===== src/rtl/sample_burst_gen_if.sv =====
// Sample stream handshake: a source drives valid/data, the sink drives ready.
interface sample_burst_gen_if #(
  parameter int DATA_W = 16
);
  logic              sample_valid;
  logic              sample_ready;
  logic [DATA_W-1:0] sample_data;

  modport master (
    output sample_valid,
    output sample_data,
    input  sample_ready
  );

  modport slave (
    input  sample_valid,
    input  sample_data,
    output sample_ready
  );
endinterface


===== src/rtl/sample_burst_gen.sv =====
// Burst sample transmitter: NUM_SAMPLES words per start,
// spaced by GAP_CYCLES idle cycles, one count_up per accepted word.
module sample_burst_gen #(
  parameter int NUM_SAMPLES = 1000,
  parameter int GAP_CYCLES  = 3,
  parameter int DATA_W      = 16
) (
  input  logic              clk,
  input  logic              n_reset,
  input  logic              start,
  input  logic              abort,
  input  logic [DATA_W-1:0] start_value,
  input  logic [DATA_W-1:0] step,
  sample_burst_gen_if.master smp,
  output logic              count_up,
  output logic              busy,
  output logic              burst_done
);

  localparam int GW = (GAP_CYCLES > 0) ? $clog2(GAP_CYCLES + 1) : 1;

  localparam logic [1:0] S_IDLE = 2'd0;
  localparam logic [1:0] S_SEND = 2'd1;
  localparam logic [1:0] S_GAP  = 2'd2;
  localparam logic [1:0] S_DONE = 2'd3;

  logic [1:0]        state_q, state_d;
  logic [DATA_W-1:0] data_q, data_d;
  logic [DATA_W-1:0] step_q, step_d;
  logic [9:0]        rem_q, rem_d;
  logic [GW-1:0]     gap_q, gap_d;
  logic              valid_q, busy_q, done_q;
  logic              hs;

  assign hs       = valid_q & smp.sample_ready;
  assign count_up = hs;

  always_comb begin
    state_d = state_q;
    data_d  = data_q;
    step_d  = step_q;
    rem_d   = rem_q;
    gap_d   = gap_q;
    if (abort && state_q != S_IDLE) begin
      state_d = S_IDLE;
    end else begin
      unique case (state_q)
        S_IDLE: begin
          if (start && !abort) begin
            state_d = S_SEND;
            data_d  = start_value;
            step_d  = step;
            rem_d   = 10'(NUM_SAMPLES);
          end
        end
        S_SEND: begin
          if (hs) begin
            rem_d  = rem_q - 10'd1;
            data_d = data_q + step_q;
            if (rem_q == 10'd1) begin
              state_d = S_DONE;
            end else if (GAP_CYCLES > 0) begin
              state_d = S_GAP;
              gap_d   = GW'(GAP_CYCLES);
            end
          end
        end
        S_GAP: begin
          // gap_q counts the idle cycles still to spend here
          if (gap_q <= GW'(1)) begin
            state_d = S_SEND;
            gap_d   = '0;
          end else begin
            gap_d = gap_q - GW'(1);
          end
        end
        S_DONE: state_d = S_IDLE;
        default: state_d = S_IDLE;
      endcase
    end
  end

  always_ff @(posedge clk or negedge n_reset) begin
    if (!n_reset) begin
      state_q <= S_IDLE;
      data_q  <= '0;
      step_q  <= '0;
      rem_q   <= '0;
      gap_q   <= '0;
      valid_q <= 1'b0;
      busy_q  <= 1'b0;
      done_q  <= 1'b0;
    end else begin
      state_q <= state_d;
      data_q  <= data_d;
      step_q  <= step_d;
      rem_q   <= rem_d;
      gap_q   <= gap_d;
      valid_q <= (state_d == S_SEND);
      busy_q  <= (state_d != S_IDLE);
      done_q  <= (state_d == S_DONE);
    end
  end

  assign smp.sample_valid = valid_q;
  assign smp.sample_data  = data_q;
  assign busy             = busy_q;
  assign burst_done       = done_q;

endmodule


===== src/flat_wrapper.sv =====
// flat-port wrapper written by rule: the top's interface ports become plain ports
module sample_burst_gen_flat 
#(
  parameter int NUM_SAMPLES = 1000,
  parameter int GAP_CYCLES  = 3,
  parameter int DATA_W      = 16
)
  (clk, n_reset, start, abort, start_value, step, count_up, busy, burst_done, smp_sample_valid, smp_sample_data, smp_sample_ready);
  sample_burst_gen_if #(.DATA_W(DATA_W)) smp_i ();
  input  logic clk;
  input  logic n_reset;
  input  logic start;
  input  logic abort;
  input  logic [DATA_W-1:0] start_value;
  input  logic [DATA_W-1:0] step;
  output logic count_up;
  output logic busy;
  output logic burst_done;
  output wire logic [$bits(smp_i.sample_valid)-1:0] smp_sample_valid;
  output wire logic [$bits(smp_i.sample_data)-1:0] smp_sample_data;
  input wire logic [$bits(smp_i.sample_ready)-1:0] smp_sample_ready;
  assign smp_sample_valid = smp_i.sample_valid;
  assign smp_sample_data = smp_i.sample_data;
  assign smp_i.sample_ready = smp_sample_ready;
  sample_burst_gen #(.NUM_SAMPLES(NUM_SAMPLES), .GAP_CYCLES(GAP_CYCLES), .DATA_W(DATA_W)) u_core (.clk(clk), .n_reset(n_reset), .start(start), .abort(abort), .start_value(start_value), .step(step), .smp(smp_i), .count_up(count_up), .busy(busy), .burst_done(burst_done));
endmodule

===== config.mk =====
export PLATFORM = ihp-sg13g2
export DESIGN_NAME = sample_burst_gen_flat
export DESIGN_NICKNAME = d
export VERILOG_FILES = /design/src/rtl/sample_burst_gen_if.sv /design/src/rtl/sample_burst_gen.sv /design/src/flat_wrapper.sv
export SDC_FILE = /design/constraint.sdc
export NUM_CORES = 1
export LEC_CHECK = 0
export BUFFER_PORTS_ARGS = -buffer_cell sg13g2_buf_2
export CAP_MARGIN = 20
export CORE_MARGIN = 24
export CORE_UTILIZATION = 58
export DETAILED_ROUTE_END_ITERATION = 7
export PLACE_DENSITY = 0.83
export SLEW_MARGIN = 10
export SYNTH_ARGS = -nofsm -noshare
export SYNTH_HDL_FRONTEND = slang
export SYNTH_SLANG_ARGS = --single-unit

===== constraint.sdc =====
create_clock -name clk -period 1.57 [get_ports clk]
set_input_delay 0.314 -clock clk [delete_from_list [all_inputs] [get_ports clk]]
set_output_delay 0.314 -clock clk [all_outputs]
set_load 0.005 [all_outputs]

===== ihp-sg13g2_excerpts/config.mk =====
# Excerpt of ihp-sg13g2/config.mk
# The design's config.mk overrides what is set with ?=.
export DONT_USE_CELLS += \
sg13g2_lgcp_1 \
sg13g2_sighold \
sg13g2_slgcp_1 \
sg13g2_dfrbp_2
export CORE_MARGIN ?= 17.5
export PLACE_DENSITY ?= 0.65
export MIN_ROUTING_LAYER    ?= Metal2
export MAX_ROUTING_LAYER    ?= Metal5

===== ihp-sg13g2_excerpts/tech.lef =====
# Excerpt of ihp-sg13g2/lef/sg13g2_tech.lef
LAYER Metal1
  TYPE ROUTING ;
  DIRECTION HORIZONTAL ;
  PITCH 0.42 ;
  WIDTH 0.16 ;
END Metal1
LAYER Metal2
  TYPE ROUTING ;
  DIRECTION VERTICAL ;
  PITCH 0.48 ;
  WIDTH 0.20 ;
END Metal2
LAYER Metal3
  TYPE ROUTING ;
  DIRECTION HORIZONTAL ;
  PITCH 0.42 ;
  WIDTH 0.20 ;
END Metal3
LAYER Metal4
  TYPE ROUTING ;
  DIRECTION VERTICAL ;
  PITCH 0.48 ;
  WIDTH 0.20 ;
END Metal4
LAYER Metal5
  TYPE ROUTING ;
  DIRECTION HORIZONTAL ;
  PITCH 0.42 ;
  WIDTH 0.20 ;
END Metal5
# Excerpt of ihp-sg13g2/lef/sg13g2_stdcell.lef
SITE CoreSite
  CLASS CORE ;
  SIZE 0.48 BY 3.78 ;
END CoreSite

===== ihp-sg13g2_excerpts/setRC.tcl =====
# Excerpt of ihp-sg13g2/setRC.tcl
# kohm/um and pF/um, for estimates until the routed wires are extracted.
set_layer_rc -layer Metal2 -resistance 2.53519E-03 -capacitance 1.69121E-04
set_layer_rc -layer Metal3 -resistance 1.54329E-03 -capacitance 1.82832E-04
set_layer_rc -layer Metal4 -resistance 6.31424E-04 -capacitance 1.66454E-04
set_layer_rc -layer Metal5 -resistance 6.84051E-04 -capacitance 8.57431E-05
set_wire_rc -signal -resistance 2.07259E-03 -capacitance 1.73072E-04
set_wire_rc -clock -resistance 2.48603E-03 -capacitance 1.44812E-04

===== ihp-sg13g2_excerpts/cells.lib =====
/* An excerpt, not the whole library; the values are those that the flow read. Cells: for some kinds
   of gate, the type with the most total area after synthesis of the first run. Some cells of the
   worst setup path after layout of the first run are included. Delay tables are given for some arcs
   of that path. Other cells, attributes and tables are omitted. */
/* ihp-sg13g2/lib/sg13g2_stdcell_typ_1p20V_25C.lib */
library (sg13g2_stdcell_typ_1p20V_25C) {
  delay_model : table_lookup;
  capacitive_load_unit (1,pf);
  leakage_power_unit : "1pW";
  time_unit : "1ns";
  voltage_unit : "1V";
  nom_temperature : 25;
  nom_voltage : 1.2;
  operating_conditions (sg13g2_stdcell_typ_1p20V_25C) {
    process : 1;
    temperature : 25;
    voltage : 1.2;
  }
  lu_table_template (TIMING_DELAY_7x7ds1) {
    variable_1 : input_net_transition;
    variable_2 : total_output_net_capacitance;
  }
  cell (sg13g2_and3_1) {
    area : 12.7008;
    pin (X) {
      direction : "output";
      function : "(A*B*C)";
      max_capacitance : 0.3;
      timing () {
        related_pin : "B";
        timing_sense : positive_unate;
        timing_type : combinational;
        cell_fall (TIMING_DELAY_7x7ds1) {
          index_1 ("0.0186, 0.0966, 0.174, 0.3294, 0.6408, 1.263, 2.5074");
          index_2 ("0.001, 0.0234, 0.039, 0.0648, 0.108, 0.18, 0.3");
          values ( \
            "0.0656577, 0.1233, 0.158554, 0.216025, 0.312122, 0.472035, 0.738394", \
            "0.102498, 0.161188, 0.196473, 0.254147, 0.350312, 0.510173, 0.776378", \
            "0.126763, 0.187159, 0.222501, 0.280332, 0.376346, 0.536444, 0.802641", \
            "0.161503, 0.22569, 0.261164, 0.319097, 0.415339, 0.575236, 0.841622", \
            "0.20901, 0.28044, 0.316142, 0.374215, 0.47055, 0.62985, 0.896479", \
            "0.266823, 0.351106, 0.388785, 0.446504, 0.542639, 0.702145, 0.968107", \
            "0.333945, 0.437544, 0.479415, 0.539161, 0.636429, 0.795597, 1.06211" \
          );
        }
      }
    }
    pin (A) {
      direction : "input";
      capacitance : 0.00253572;
    }
    pin (B) {
      direction : "input";
      capacitance : 0.00251441;
    }
    pin (C) {
      direction : "input";
      capacitance : 0.00252248;
    }
  }
  cell (sg13g2_dfrbpq_1) {
    area : 48.9888;
    cell_leakage_power : 510.516;
    pin (Q) {
      direction : "output";
      function : "IQ";
      max_capacitance : 0.3;
    }
    pin (CLK) {
      direction : "input";
      capacitance : 0.00276968;
    }
    pin (D) {
      direction : "input";
      capacitance : 0.00141962;
    }
    pin (RESET_B) {
      direction : "input";
      capacitance : 0.00508666;
    }
    ff (IQ,IQN) {
      clear : "RESET_B'";
      clocked_on : "CLK";
      next_state : "D";
    }
  }
  cell (sg13g2_mux2_1) {
    area : 18.144;
    cell_leakage_power : 246.339;
    pin (X) {
      direction : "output";
      function : "(!S*A0)+(S*A1)";
      max_capacitance : 0.3;
    }
    pin (A0) {
      direction : "input";
      capacitance : 0.00278055;
    }
    pin (A1) {
      direction : "input";
      capacitance : 0.00288461;
    }
    pin (S) {
      direction : "input";
      capacitance : 0.00505031;
    }
  }
  cell (sg13g2_nand4_1) {
    area : 10.8864;
    pin (Y) {
      direction : "output";
      function : "!(A*B*C*D)";
      max_capacitance : 0.3;
      timing () {
        related_pin : "A";
        timing_sense : negative_unate;
        timing_type : combinational;
        cell_fall (TIMING_DELAY_7x7ds1) {
          index_1 ("0.0186, 0.0966, 0.174, 0.3294, 0.6408, 1.263, 2.5074");
          index_2 ("0.001, 0.0234, 0.039, 0.0648, 0.108, 0.18, 0.3");
          values ( \
            "0.0571422, 0.23621, 0.358715, 0.560983, 0.899797, 1.46363, 2.40448", \
            "0.0832838, 0.269501, 0.392465, 0.595222, 0.934148, 1.49842, 2.43911", \
            "0.101703, 0.302745, 0.426483, 0.629321, 0.968394, 1.53301, 2.47339", \
            "0.128065, 0.362824, 0.492718, 0.69756, 1.03638, 1.60097, 2.54196", \
            "0.166688, 0.458366, 0.607765, 0.829731, 1.17673, 1.74079, 2.68016", \
            "0.222943, 0.598115, 0.783269, 1.04512, 1.43144, 2.02012, 2.9652", \
            "0.306275, 0.798252, 1.03454, 1.36326, 1.83016, 2.50546, 3.51282" \
          );
        }
      }
    }
    pin (A) {
      direction : "input";
      capacitance : 0.00287103;
    }
    pin (B) {
      direction : "input";
      capacitance : 0.00301034;
    }
    pin (C) {
      direction : "input";
      capacitance : 0.00302907;
    }
    pin (D) {
      direction : "input";
      capacitance : 0.00299934;
    }
  }
  cell (sg13g2_nor4_2) {
    area : 21.7728;
    pin (Y) {
      direction : "output";
      function : "!(A+B+C+D)";
      max_capacitance : 0.6;
      timing () {
        related_pin : "A";
        timing_sense : negative_unate;
        timing_type : combinational;
        cell_rise (TIMING_DELAY_7x7ds1) {
          index_1 ("0.0186, 0.0966, 0.174, 0.3294, 0.6408, 1.263, 2.5074");
          index_2 ("0.001, 0.0468, 0.078, 0.1296, 0.216, 0.36, 0.6");
          values ( \
            "0.111204, 0.386114, 0.570494, 0.875226, 1.38517, 2.23498, 3.65122", \
            "0.13666, 0.41212, 0.597162, 0.9026, 1.41326, 2.26325, 3.67965", \
            "0.153314, 0.431654, 0.616906, 0.92241, 1.43355, 2.28362, 3.69974", \
            "0.175937, 0.465974, 0.651832, 0.95763, 1.47227, 2.31937, 3.73643", \
            "0.202236, 0.523651, 0.715443, 1.02435, 1.53574, 2.3867, 3.80406", \
            "0.226634, 0.61119, 0.819002, 1.14323, 1.66535, 2.51877, 3.93516", \
            "0.251214, 0.738489, 0.981652, 1.3404, 1.89618, 2.77534, 4.20275" \
          );
        }
      }
    }
    pin (A) {
      direction : "input";
      capacitance : 0.00575888;
    }
    pin (B) {
      direction : "input";
      capacitance : 0.00571716;
    }
    pin (C) {
      direction : "input";
      capacitance : 0.00567206;
    }
    pin (D) {
      direction : "input";
      capacitance : 0.00553397;
    }
  }
  cell (sg13g2_o21ai_1) {
    area : 9.072;
    cell_leakage_power : 126.64;
    pin (Y) {
      direction : "output";
      function : "!((A1+A2)*B1)";
      max_capacitance : 0.3;
    }
    pin (A1) {
      direction : "input";
      capacitance : 0.00337155;
    }
    pin (A2) {
      direction : "input";
      capacitance : 0.0033406;
    }
    pin (B1) {
      direction : "input";
      capacitance : 0.00320963;
    }
  }
}

# Cells and area after synthesis of the first run, for the excerpt's cell types
# synth_cells_by_type
lib_cell	count	area_um2
dfrbpq_1	49	2400.5
o21ai_1	40	362.9
mux2_1	17	308.4
nand4_1	11	119.8
and3_1	6	76.2
nor4_2	1	21.8
other types (32)	261	2494.3
all cells	385	5783.9

# Worst setup path after layout of the first run, arc by arc
# Extracted parasitics: loads include the wires, and delays are computed at the effective capacitance, not at the whole load.
# layout_launch
kind	register -> register
launch_clock_arrival_ns	0.2320
# layout_path_arcs
lib_cell	arc	edge_in_out	wire_delay_in_ns	input_transition_ns	fanout	load_cap_pF	cell_delay_ns	out_arrival_ns
dfrbpq_1	CLK->Q	rise->rise	0.0000	0.0480	2	0.0121	0.2028	0.4348
xor2_1	A->X	rise->rise	0.0002	0.0581	1	0.0108	0.1485	0.5835
nand3b_1	C->Y	rise->fall	0.0002	0.1139	1	0.0076	0.1315	0.7152
nor4_2	A->Y	fall->rise	0.0001	0.0914	3	0.0134	0.2095	0.9248
nand4_1	A->Y	rise->fall	0.0002	0.1701	2	0.0086	0.1690	1.0940
nand3_1	B->Y	fall->rise	0.0000	0.1442	1	0.0055	0.0846	1.1786
nand4_1	B->Y	rise->fall	0.0000	0.0615	1	0.0058	0.1241	1.3027
buf_4	A->X	fall->fall	0.0001	0.1023	4	0.0221	0.1164	1.4192
or3_1	A->X	fall->fall	0.0005	0.0332	1	0.0045	0.1498	1.5695
and3_1	B->X	fall->fall	0.0000	0.0382	1	0.0019	0.0773	1.6468
# layout_path_end
arrival_ns	1.6468
required_time_ns	1.7002
slack_ns	0.0534

==> run_results.csv, run 1 <==
group,metric,value,unit
global_route,grt_util_all_layers,0.0788,
final_layout,stdcell_count,495,
power_and_ir_drop,vdd_ir_drop_max,8850,uV
clock_network,cts_tree,"built",
synth,synth.most_common_cell,"dfrbpq_1",
clock_network,clock_latency,0.23,ns
setup_path,cp.arrival,1.65,ns
timing,min_period,1.52,ns
clock_network,cts.clk_slew.worst_paths,0.05,ns
floorplanning,ios,57,
power_and_ir_drop,combPwrFrac,0.463,
synth,synthFlopType,"dfrbpq_1",
power_and_ir_drop,powerDensity,893,nW/um^2
synth,yosys.area.top_type,"dfrbpq_1",
timing,worst_slew_pin_slew,0.253,ns
placement,numPortBuffers,56,
setup_path,cp_common_cell,"nand4_1",
setup_path,cp_slowest_cell,"nor4_2",
synth,syn_area,5780,sq um
final_layout,antenna_cells,0,
timing,post-route-period-util,0.966,
synth,syn_area_per_cell,15.0,sq um
clock_network,cts_buffer_depth,2,
floorplanning,die_h,148,microns
floorplanning,die_w,148,microns
hold_path,hold_path_class,"input pin to flop",
floorplanning,initial_core_util,0.613,
setup_path,startpoint_type,"flop",
synth,synth_comb_area_leader,"simple AND/OR/NAND/NOR gates",
clock_network,cts_buffers,9,
placement,gp_congestion,0.505,
global_route,grt_max_degree,9,
drt,wire_per_inst,25.9,microns
timing,max_freq,659,MHz
timing,drv_fanout,0,
final_layout,syn_to_final_growth,16.7,%
global_route,globalRouteOverflowTotal,0,
setup_path,worstPathMaxFanout,4,
power_and_ir_drop,seqPwrFrac,0.452,
timing,skew,0.00444,ns
timing,slew_headroom,0.899,
placement,place.detailed.hpwl,10.2,mm
drt,drc,0,
setup_path,end_kind,"flop",
drt,viasPerCell,6.58,
job,maxCapViolations,0,
floorplanning,fp.dieArea,21900,sq um
synth,synthDistinctLibCells,38,
global_route,grt_pass1_vias,3105,
synth,yosys_warnings,1,
global_route,antenna_found_initial,0,
synth,netlist_instances,385,
drt,first_pass_iters,4,
drt,first_iter_violations,219,
synth,synthMuxAreaShare,0.0568,
timing,hold_slack,0.269,ns
power_and_ir_drop,switching_share,0.367,
clock_network,holdBufCountCts,0,
power_and_ir_drop,power,6.02,mW
timing,setup_viol,0,
setup_path,path_class,"flop to flop",
power_and_ir_drop,p_clk_frac,0.086,
final_layout,finalNetCount,527,
placement,dpl-instance-area,6480,sq um
setup_path,max_stage_delay,0.21,ns
timing,maxSlewViolCount,0,
drt,via_count,3259,
setup_path,cp_cell_sequence,"xor2_1 -> nand3b_1 -> nor4_2 -> nand4_1 -> nand3_1 -> nand4_1 -> buf_4 -> or3_1 -> and3_1",
synth,synth_xor_area_frac,0.0351,
final_layout,fin_area,6750,sq um
drt,routed_wl,12.8,mm
power_and_ir_drop,power.switching,2.21,mW
floorplanning,num_rows,25,
timing,rsz0062_at_grt,"yes",
placement,place_inst,473,
floorplanning,core_area,9430,sq um
synth,synth-seq-cells,49,
synth,yosys-top-cells-count,"49 x dfrbpq_1, 40 x o21ai_1, 36 x nand2_1, 33 x nor2_1, 23 x a21oi_1",
final_layout,drive_above_1_share,0.188,
power_and_ir_drop,p_leak,203,nW
synth,synthSimpleGateAreaFrac,0.273,
timing,hold_viol,0,
power_and_ir_drop,internal_power,3.81,mW
synth,synth_top_area_share,0.415,
global_route,grt_pass1_wl,19.8,mm
synth,ys_seq_area_frac,0.415,
synth,netlist_top_cells_area,"dfrbpq_1 42%, o21ai_1 6.3%, mux2_1 5.3%",
synth,synth.net_count,422,
floorplanning,tap_cells,0,
clock_network,cts_sinks,49,
drt,antenna_left,0,
setup_path,crit_required,1.70,ns
clock_network,clk_root_buffer_cell,"buf_4",
clock_network,htree_num_levels,3,
status,outcome,"finished, final reports clean",
synth,synth_compound_area_frac,0.171,
cell usage in the layout, fill, tap and decap left out, types with 2 or more instances in the layout:
cell      instances
a21o_1           17
or2_2             2
and2_1            8
or3_1             4
and2_2            2
nor4_2            4
buf_1            49
nor4_1            7
buf_2            63
inv_1            23
nand4_1          11
dfrbpq_2          4
nand3_1          22
buf_4            10
a21oi_1          22
nand2_1          36
nor3_1           10
xnor2_1           4
nor2_1           32
xor2_1           10
a22oi_1          12
mux2_1           17
a221oi_1          4
dfrbpq_1         45
and3_1            6
nand2b_1         12
nor2_2            2
nand3b_1          7
o21ai_1          40
power by group through the flow:
| stage | sequential [mW] | combinational (mW) | clock [mW] |
|---|---|---|---|
| final | 2.72 | 2.79 | 0.516 |
| after global routing | 2.78 | 3.08 | 0.573 |
| after CTS | 2.70 | 2.63 | 0.528 |
| after detailed placement | 2.73 | 2.61 | 0 |
| after global placement | 2.70 | 2.50 | 0 |
| after floorplan | 2.66 | 1.86 | 0 |
worst max-delay path: cells and delay by family, from the launching register on:
| family | cells | cell delay, ns |
|---|---|---|
| buffers and inverters | 1 | 0.12 |
| XOR/XNOR | 1 | 0.15 |
| AND/OR/NAND/NOR | 7 | 0.94 |
| flip-flops | 1 | 0.20 |
sequential cells by signal, summed over array words and instances (netlist names):
| register | flops |
|---|---|
| u_core.smp.sample_data | 16 |
| u_core.step_q | 16 |
| u_core.rem_q | 10 |
| u_core.gap_q | 2 |
| u_core.state_q | 2 |
| u_core.burst_done | 1 |
| u_core.busy | 1 |
| u_core.smp.sample_valid | 1 |
layer usage:
metal	wire, microns	GRT usage
Metal2	6700	0.206
Metal3	5420	0.118
Metal4	697	0.00190
Metal5	0	0
what timing repair did:
| item | 4_1_cts | 5_1_grt |
|---|---|---|
| endpoints found under the setup margin | 0 | 11 |
| setup buffers | 0 | 6 |
| resized for setup | 0 | 9 |
cell type report:
class / count / area (sq um)
multi-input cells: 301 / 3140
inverters: 16 / 87.1
clock inverters: 7 / 38.1
repair buffers: 113 / 942
flip-flops and latches: 49 / 2410
clock buffers: 9 / 131
fillers: 466 / 2690
final timing paths:
path | startpoint | to | slack [ns] | cells past startpoint
worst min-delay path | step[2] | u_core.step_q[2]$_DFFE_PN0P_ | 0.27 | 2
worst min register to register | u_core.rem_q[1]$_DFFE_PN0P_ | u_core.rem_q[1]$_DFFE_PN0P_ | 0.34 | 1
worst max register to register | u_core.step_q[8]$_DFFE_PN0P_ | u_core.smp.sample_data[15]$_DFFE_PN0P_ | 0.05 | 9
max in group asynchronous | n_reset | u_core.step_q[13]$_DFFE_PN0P_ | 0.79 | 3
min in group asynchronous | n_reset | u_core.state_q[1]$_DFF_PN0_ | 0.31 | 1
worst max-delay path | u_core.step_q[8]$_DFFE_PN0P_ | u_core.smp.sample_data[15]$_DFFE_PN0P_ | 0.05 | 9
cells by family (layout without fill, tap and decap cells):
logic type | count (synthesis) | in the layout
mux | 18 | 18
flops | 49 | 49
compound gates | 97 | 97
xor+xnor | 14 | 14
simple gates | 172 | 172
buf+inv | 35 | 145
per-stage QoR:
| stage | setup TNS [ns] | setup WS (ns) | utilization |
|---|---|---|---|
| 2_1_floorplan | 0 | 0.173 | - |
| 3_3_place_gp | 0 | 0.107 | 0.686 |
| 3_5_place_dp | 0 | 0.0519 | 0.686 |
| 4_1_cts | 0 | 0.0101 | 0.704 |
| 5_1_grt | -0.153 | -0.0855 | 0.715 |
| 6_report | 0 | 0.0534 | 0.715 |
(Power assumes the default switching activity.)
==> run 2, diff against run 1 <==
--- a/config.mk
+++ b/config.mk
@@ -7,10 +7,11 @@
 export LEC_CHECK = 0
 export BUFFER_PORTS_ARGS = -buffer_cell sg13g2_buf_2
 export CAP_MARGIN = 20
+export CORE_ASPECT_RATIO = 0.6
 export CORE_MARGIN = 24
-export CORE_UTILIZATION = 58
+export CORE_UTILIZATION = 33
 export DETAILED_ROUTE_END_ITERATION = 7
-export PLACE_DENSITY = 0.83
+export PLACE_DENSITY_LB_ADDON = 0.3
 export SLEW_MARGIN = 10
 export SYNTH_ARGS = -nofsm -noshare
 export SYNTH_HDL_FRONTEND = slang
==> run_results.csv, run 2 (synthesized netlist as in run 1, its figures left out) <==
group,metric,value,unit
status,outcome,"finished, final reports clean",
clock_network,cts.clk_slew.worst_paths,0.03,ns
global_route,gr-usage-metal3,0.106,
timing,maxSlewViolCount,0,
final_layout,antenna_cells,0,
timing,min_period,1.49,ns
drt,viasPerCell,6.34,
clock_network,clock_latency,0.18,ns
drt,drc,0,
timing,slew_headroom,0.885,
setup_path,crit_family,"compound AO/OA/AOI/OAI gates",
floorplanning,fp.dieArea,33000,sq um
global_route,grt_pass1_wl,21.0,mm
final_layout,fin_area,6850,sq um
global_route,grt_max_degree,9,
setup_path,cp_cell_sequence,"a22oi_1 -> o21ai_1 -> a21o_2 -> buf_1 -> nand3_1 -> o21ai_1 -> buf_2 -> a22oi_1 -> nor4_1 -> o21ai_1",
timing,hold_viol,0,
setup_path,max_stage_delay,0.22,ns
setup_path,startpoint_type,"flop",
floorplanning,die_h,151,microns
timing,worst_slew_pin_slew,0.288,ns
clock_network,clk_root_buffer_cell,"buf_8",
placement,dpl-instance-area,6480,sq um
floorplanning,tap_cells,0,
setup_path,cp_common_cell,"o21ai_1",
power_and_ir_drop,vdd_ir_drop_max,11300,uV
global_route,grt_pass1_vias,3334,
setup_path,path_class,"flop to flop",
clock_network,cts_buffers,9,
final_layout,syn_to_final_growth,18.5,%
setup_path,crit_required,1.62,ns
setup_path,end_kind,"flop",
timing,fin_tns_setup,0,ns
timing,drv_fanout,0,
power_and_ir_drop,powerDensity,922,nW/um^2
placement,numPortBuffers,56,
timing,setup_viol,0,
final_layout,final_cell_mix,"65 x buf_2, 47 x buf_1, 41 x dfrbpq_1, 40 x o21ai_1, 36 x nand2_1",
setup_path,r2r_slack,0.08,ns
placement,place.detailed.hpwl,10.8,mm
floorplanning,core_area,16800,sq um
global_route,globalRouteOverflowTotal,0,
drt,first_iter_violations,199,
drt,first_pass_iters,4,
setup_path,cp_slowest_cell,"dfrbpq_2",
setup_path,worst-path-buf-inv,2,
timing,max_freq,672,MHz
drt,antenna_left,0,
setup_path,worstPathMaxFanout,6,
setup_path,r2r_start,"u_core.smp.sample_data[1]$_DFFE_PN0P_",
global_route,use_metal2,0.116,
clock_network,cts_buffer_depth,2,
timing,post-route-period-util,0.947,
final_layout,final_core_util,0.408,
floorplanning,die_w,219,microns
hold_path,min_to,"u_core.step_q[6]$_DFFE_PN0P_",
setup_path,cp.arrival,1.54,ns
floorplanning,ios,57,
clock_network,holdBufCountCts,0,
hold_path,min_from,"step[6]",
setup_path,r2r_end,"u_core.smp.sample_data[11]$_DFFE_PN0P_",
drt,via_count,3144,
clock_network,cts_sinks,49,
global_route,grt_util_all_layers,0.0561,
drt,routed_wl,13.5,mm
final_layout,drive_above_1_share,0.202,
floorplanning,initial_core_util,0.344,
floorplanning,num_rows,26,
setup_path,r2r.worst_path.cells,10,
final_layout,finalNetCount,528,
clock_network,htree_num_levels,3,
global_route,metal4_usage,0.00249,
timing,skew,0.00546,ns
clock_network,cts_tree,"built",
drt,wire_per_inst,27.2,microns
hold_path,whs_path_depth,2,
global_route,antenna_found_initial,0,
final_layout,layout_commonest_cell,"buf_2",
power_and_ir_drop,p_leak,653,nW
job,maxCapViolations,0,
placement,gp_congestion,0.503,
hold_path,hold_path_class,"input pin to flop",
power_and_ir_drop,power,6.32,mW
global_route,busiest_layer,"Metal2",
[run 2: timing repair]
| item | CTS | global route |
|---|---|---|
| pin swaps | 1 | 15 |
| gates resized for setup | 1 | 12 |
| endpoints found under the setup margin | 2 | 7 |
| endpoints found under the hold margin | 0 | 0 |
| setup buffers | 1 | 7 |
[run 2: worst max-delay path by stage]
| stage | slack [ns] | depth (start not counted) | startpoint | to |
|---|---|---|---|---|
| after floorplan | 0.17 | 8 | u_core.smp.sample_data[8]$_DFFE_PN0P_ | u_core.smp.sample_data[15]$_DFFE_PN0P_ |
| after global placement | 0.06 | 8 | u_core.step_q[4]$_DFFE_PN0P_ | u_core.smp.sample_data[13]$_DFFE_PN0P_ |
| after detailed placement | -0.05 | 8 | u_core.smp.sample_data[1]$_DFFE_PN0P_ | u_core.smp.sample_data[11]$_DFFE_PN0P_ |
| after CTS | 0.001 | 8 | u_core.smp.sample_data[1]$_DFFE_PN0P_ | u_core.smp.sample_data[11]$_DFFE_PN0P_ |
| after global routing | -0.01 | 10 | u_core.smp.sample_data[1]$_DFFE_PN0P_ | u_core.smp.sample_data[11]$_DFFE_PN0P_ |
| final | 0.08 | 10 | u_core.smp.sample_data[1]$_DFFE_PN0P_ | u_core.smp.sample_data[11]$_DFFE_PN0P_ |
[run 2: routing by layer]
metal / part of all wire / vias to the layer above / wire length [microns]
Metal1: - / 1630 / -
Metal2: 0.45 / 1460 / 6040
Metal3: 0.53 / 50 / 7130
Metal4: 0.022 / 4 / 301
Metal5: 0.0030 / - / 40
[run 2: power breakdown]
group | internal (mW) | total, mW | switching (mW)
logic | 1.25 | 2.79 | 1.54
clock network | 0.435 | 0.770 | 0.334
registers | 2.37 | 2.76 | 0.391
total | 4.05 | 6.32 | 2.27
[run 2: cell type report]
cell class | instances | area, sq um
clock buffers | 9 | 212
clock inverters | 7 | 38.1
fillers | 1066 | 9940
inverters | 16 | 87.1
multi-input cells | 301 | 3140
flip-flops and latches | 49 | 2410
repair buffers | 114 | 960
[run 2: through the flow]
stage	cells	hold WS [ns]	setup WS (ns)
floorplan	385	0.294	0.173
detailed placement	472	0.316	-0.0465
global placement	472	0.319	0.0624
CTS	489	0.309	0.000976
global route	496	0.309	-0.0109
finish	496	0.325	0.0828
[run 2: worst register-to-register path, stage delays in order, from the launching register on]
cell and delay, ns:
dfrbpq_2 0.22, a22oi_1 0.10, o21ai_1 0.21, a21o_2 0.18
buf_1 0.07, nand3_1 0.09, o21ai_1 0.06, buf_2 0.12
a22oi_1 0.08, nor4_1 0.17, o21ai_1 0.07
==> run 3, diff against run 2 <==
--- a/config.mk
+++ b/config.mk
@@ -6,12 +6,12 @@
 export NUM_CORES = 1
 export LEC_CHECK = 0
 export BUFFER_PORTS_ARGS = -buffer_cell sg13g2_buf_2
-export CAP_MARGIN = 20
 export CORE_ASPECT_RATIO = 0.6
 export CORE_MARGIN = 24
 export CORE_UTILIZATION = 33
 export DETAILED_ROUTE_END_ITERATION = 7
 export PLACE_DENSITY_LB_ADDON = 0.3
+export REMOVE_ABC_BUFFERS = 1
 export SLEW_MARGIN = 10
 export SYNTH_ARGS = -nofsm -noshare
 export SYNTH_HDL_FRONTEND = slang
==> run_results.csv, run 3 (synthesized netlist as in run 1, its figures left out) <==
group,metric,value,unit
status,outcome,"finished, final reports clean",
power_and_ir_drop,power,6.42,mW
timing,maxSlewViolCount,0,
timing,rsz0062_at_grt,"yes",
clock_network,htree_num_levels,3,
setup_path,cp.depth,9,
setup_path,crit_required,1.63,ns
hold_path,min_from,"step[9]",
drt,via_count,3221,
drt,antenna_left,0,
final_layout,syn_to_final_growth,19.7,%
floorplanning,ios,57,
setup_path,startpoint,"u_core.smp.sample_data[6]$_DFFE_PN0P_",
job,maxCapViolations,0,
floorplanning,num_rows,26,
floorplanning,die_w,219,microns
hold_path,hold_path_class,"input pin to flop",
clock_network,cts_sinks,49,
setup_path,cp_cell_sequence,"and2_1 -> nor4_2 -> and2_2 -> buf_1 -> nand3_1 -> o21ai_1 -> a22oi_1 -> nor4_1 -> o21ai_1",
setup_path,path_class,"flop to flop",
timing,hold_viol,0,
floorplanning,tap_cells,0,
final_layout,stdcell_count,504,
clock_network,clock_latency,0.18,ns
floorplanning,fp.dieArea,33000,sq um
placement,gp_congestion,0.504,
clock_network,cts_buffers,9,
placement,numPortBuffers,56,
global_route,antenna_found_initial,0,
floorplanning,core_area,16800,sq um
global_route,globalRouteOverflowTotal,0,
hold_path,whs_path_depth,2,
timing,setup_viol,0,
setup_path,cp_slowest_cell,"dfrbpq_1",
setup_path,cp_common_cell,"o21ai_1",
setup_path,r2r.worst_path.cells,9,
timing,min_period,1.51,ns
final_layout,drive_above_1_share,0.198,
setup_path,cp.arrival,1.57,ns
clock_network,clk_root_buffer_cell,"buf_8",
drt,drc,0,
final_layout,layout_commonest_cell,"buf_2",
setup_path,max_stage_delay,0.20,ns
power_and_ir_drop,vdd_ir_drop_max,7570,uV
drt,routed_wl,14.1,mm
setup_path,crit_family,"simple AND/OR/NAND/NOR gates",
global_route,grt_util_all_layers,0.0574,
clock_network,cts_buffer_depth,2,
timing,skew,0.00391,ns
global_route,grt_pass1_wl,21.6,mm
setup_path,r2r_start,"u_core.smp.sample_data[6]$_DFFE_PN0P_",
final_layout,final_core_util,0.412,
timing,drv_fanout,0,
timing,slew_headroom,0.891,
clock_network,cts.clk_slew.worst_paths,0.03,ns
global_route,grt_pass1_vias,3304,
final_layout,finalNetCount,536,
placement,place_inst,476,
final_layout,fillers,1072,
setup_path,worstPathMaxFanout,4,
clock_network,cts_tree,"built",
power_and_ir_drop,powerDensity,928,nW/um^2
timing,fin_tns_setup,0,ns
placement,place.detailed.hpwl,10.9,mm
timing,max_freq,663,MHz
placement,dpl-instance-area,6520,sq um
final_layout,final_cell_mix,"68 x buf_2, 52 x buf_1, 44 x dfrbpq_1, 40 x o21ai_1, 36 x nand2_1",
floorplanning,initial_core_util,0.344,
global_route,grt_max_degree,9,
final_layout,antenna_cells,0,
floorplanning,die_h,151,microns
setup_path,startpoint_type,"flop",
drt,wire_per_inst,28.0,microns
timing,post-route-period-util,0.961,
setup_path,end_kind,"flop",
drt,first_pass_iters,4,
final_layout,fin_area,6920,sq um
drt,viasPerCell,6.39,
setup_path,worst-path-buf-inv,1,
timing,worst_slew_pin_slew,0.274,ns
drt,first_iter_violations,184,
power_and_ir_drop,p_leak,649,nW
## run 3: changes by cell type in the layout (fill, tap and decap cells not counted), sizes merged
cell	before	now
buf	123	131
## run 3: metrics by stage
step,setup slack (ns),hold slack [ns]
floorplan,-0.611,0.294
global placement,0.0517,0.314
detailed placement,0.0379,0.322
CTS,0.0218,0.312
global route,-0.0598,0.304
finish,0.0610,0.320
## run 3: area by class of cell
cell class | count | area [sq um] | area share
clock buffer | 9 | 212 | 0.0307
timing repair buffer | 122 | 1030 | 0.149
sequential | 49 | 2410 | 0.348
inverter | 16 | 87.1 | 0.0126
clock inverter | 7 | 38.1 | 0.00550
multi-input combinational | 301 | 3140 | 0.454
## run 3: report_power, final
part / total, mW / internal [mW] / switching [mW]
sequential: 2.70 / 2.36 / 0.339
combinational: 2.94 / 1.29 / 1.65
clock: 0.788 / 0.436 / 0.352
total: 6.42 / 4.08 / 2.34
## run 3: worst paths after layout
| path | end | slack [ns] |
|---|---|---|
| worst min register to register | u_core.rem_q[4]$_DFFE_PN0P_ | 0.33 |
| worst min-delay path | u_core.step_q[9]$_DFFE_PN0P_ | 0.32 |
| min in group asynchronous | u_core.step_q[2]$_DFFE_PN0P_ | 0.37 |
| worst max register to register | u_core.smp.sample_data[11]$_DFFE_PN0P_ | 0.06 |
| max in group asynchronous | u_core.step_q[9]$_DFFE_PN0P_ | 0.85 |
| worst max-delay path | u_core.smp.sample_data[11]$_DFFE_PN0P_ | 0.06 |
## run 3: timing repair
action                     in CTS  in global routing
hold buffers                    0                  0
setup endpoints to repair       0                 15
setup buffers                   0                 12
gates resized for setup         0                 14
## run 3: per-layer routing
layer | wire length, microns | up-vias | share of wire | GRT usage
Metal1 | - | 1641 | - | -
Metal2 | 6450 | 1467 | 0.46 | 0.126
Metal3 | 7230 | 111 | 0.51 | 0.106
Metal4 | 416 | 2 | 0.030 | 0
Metal5 | 3 | - | 0.00021 | 0
## run 3: worst reg2reg max path: stages (launching register included)
cell and delay [ns]:
dfrbpq_1 0.20, and2_1 0.12, nor4_2 0.15, and2_2 0.15, buf_1 0.12, nand3_1 0.13
o21ai_1 0.14, a22oi_1 0.14, nor4_1 0.18, o21ai_1 0.07
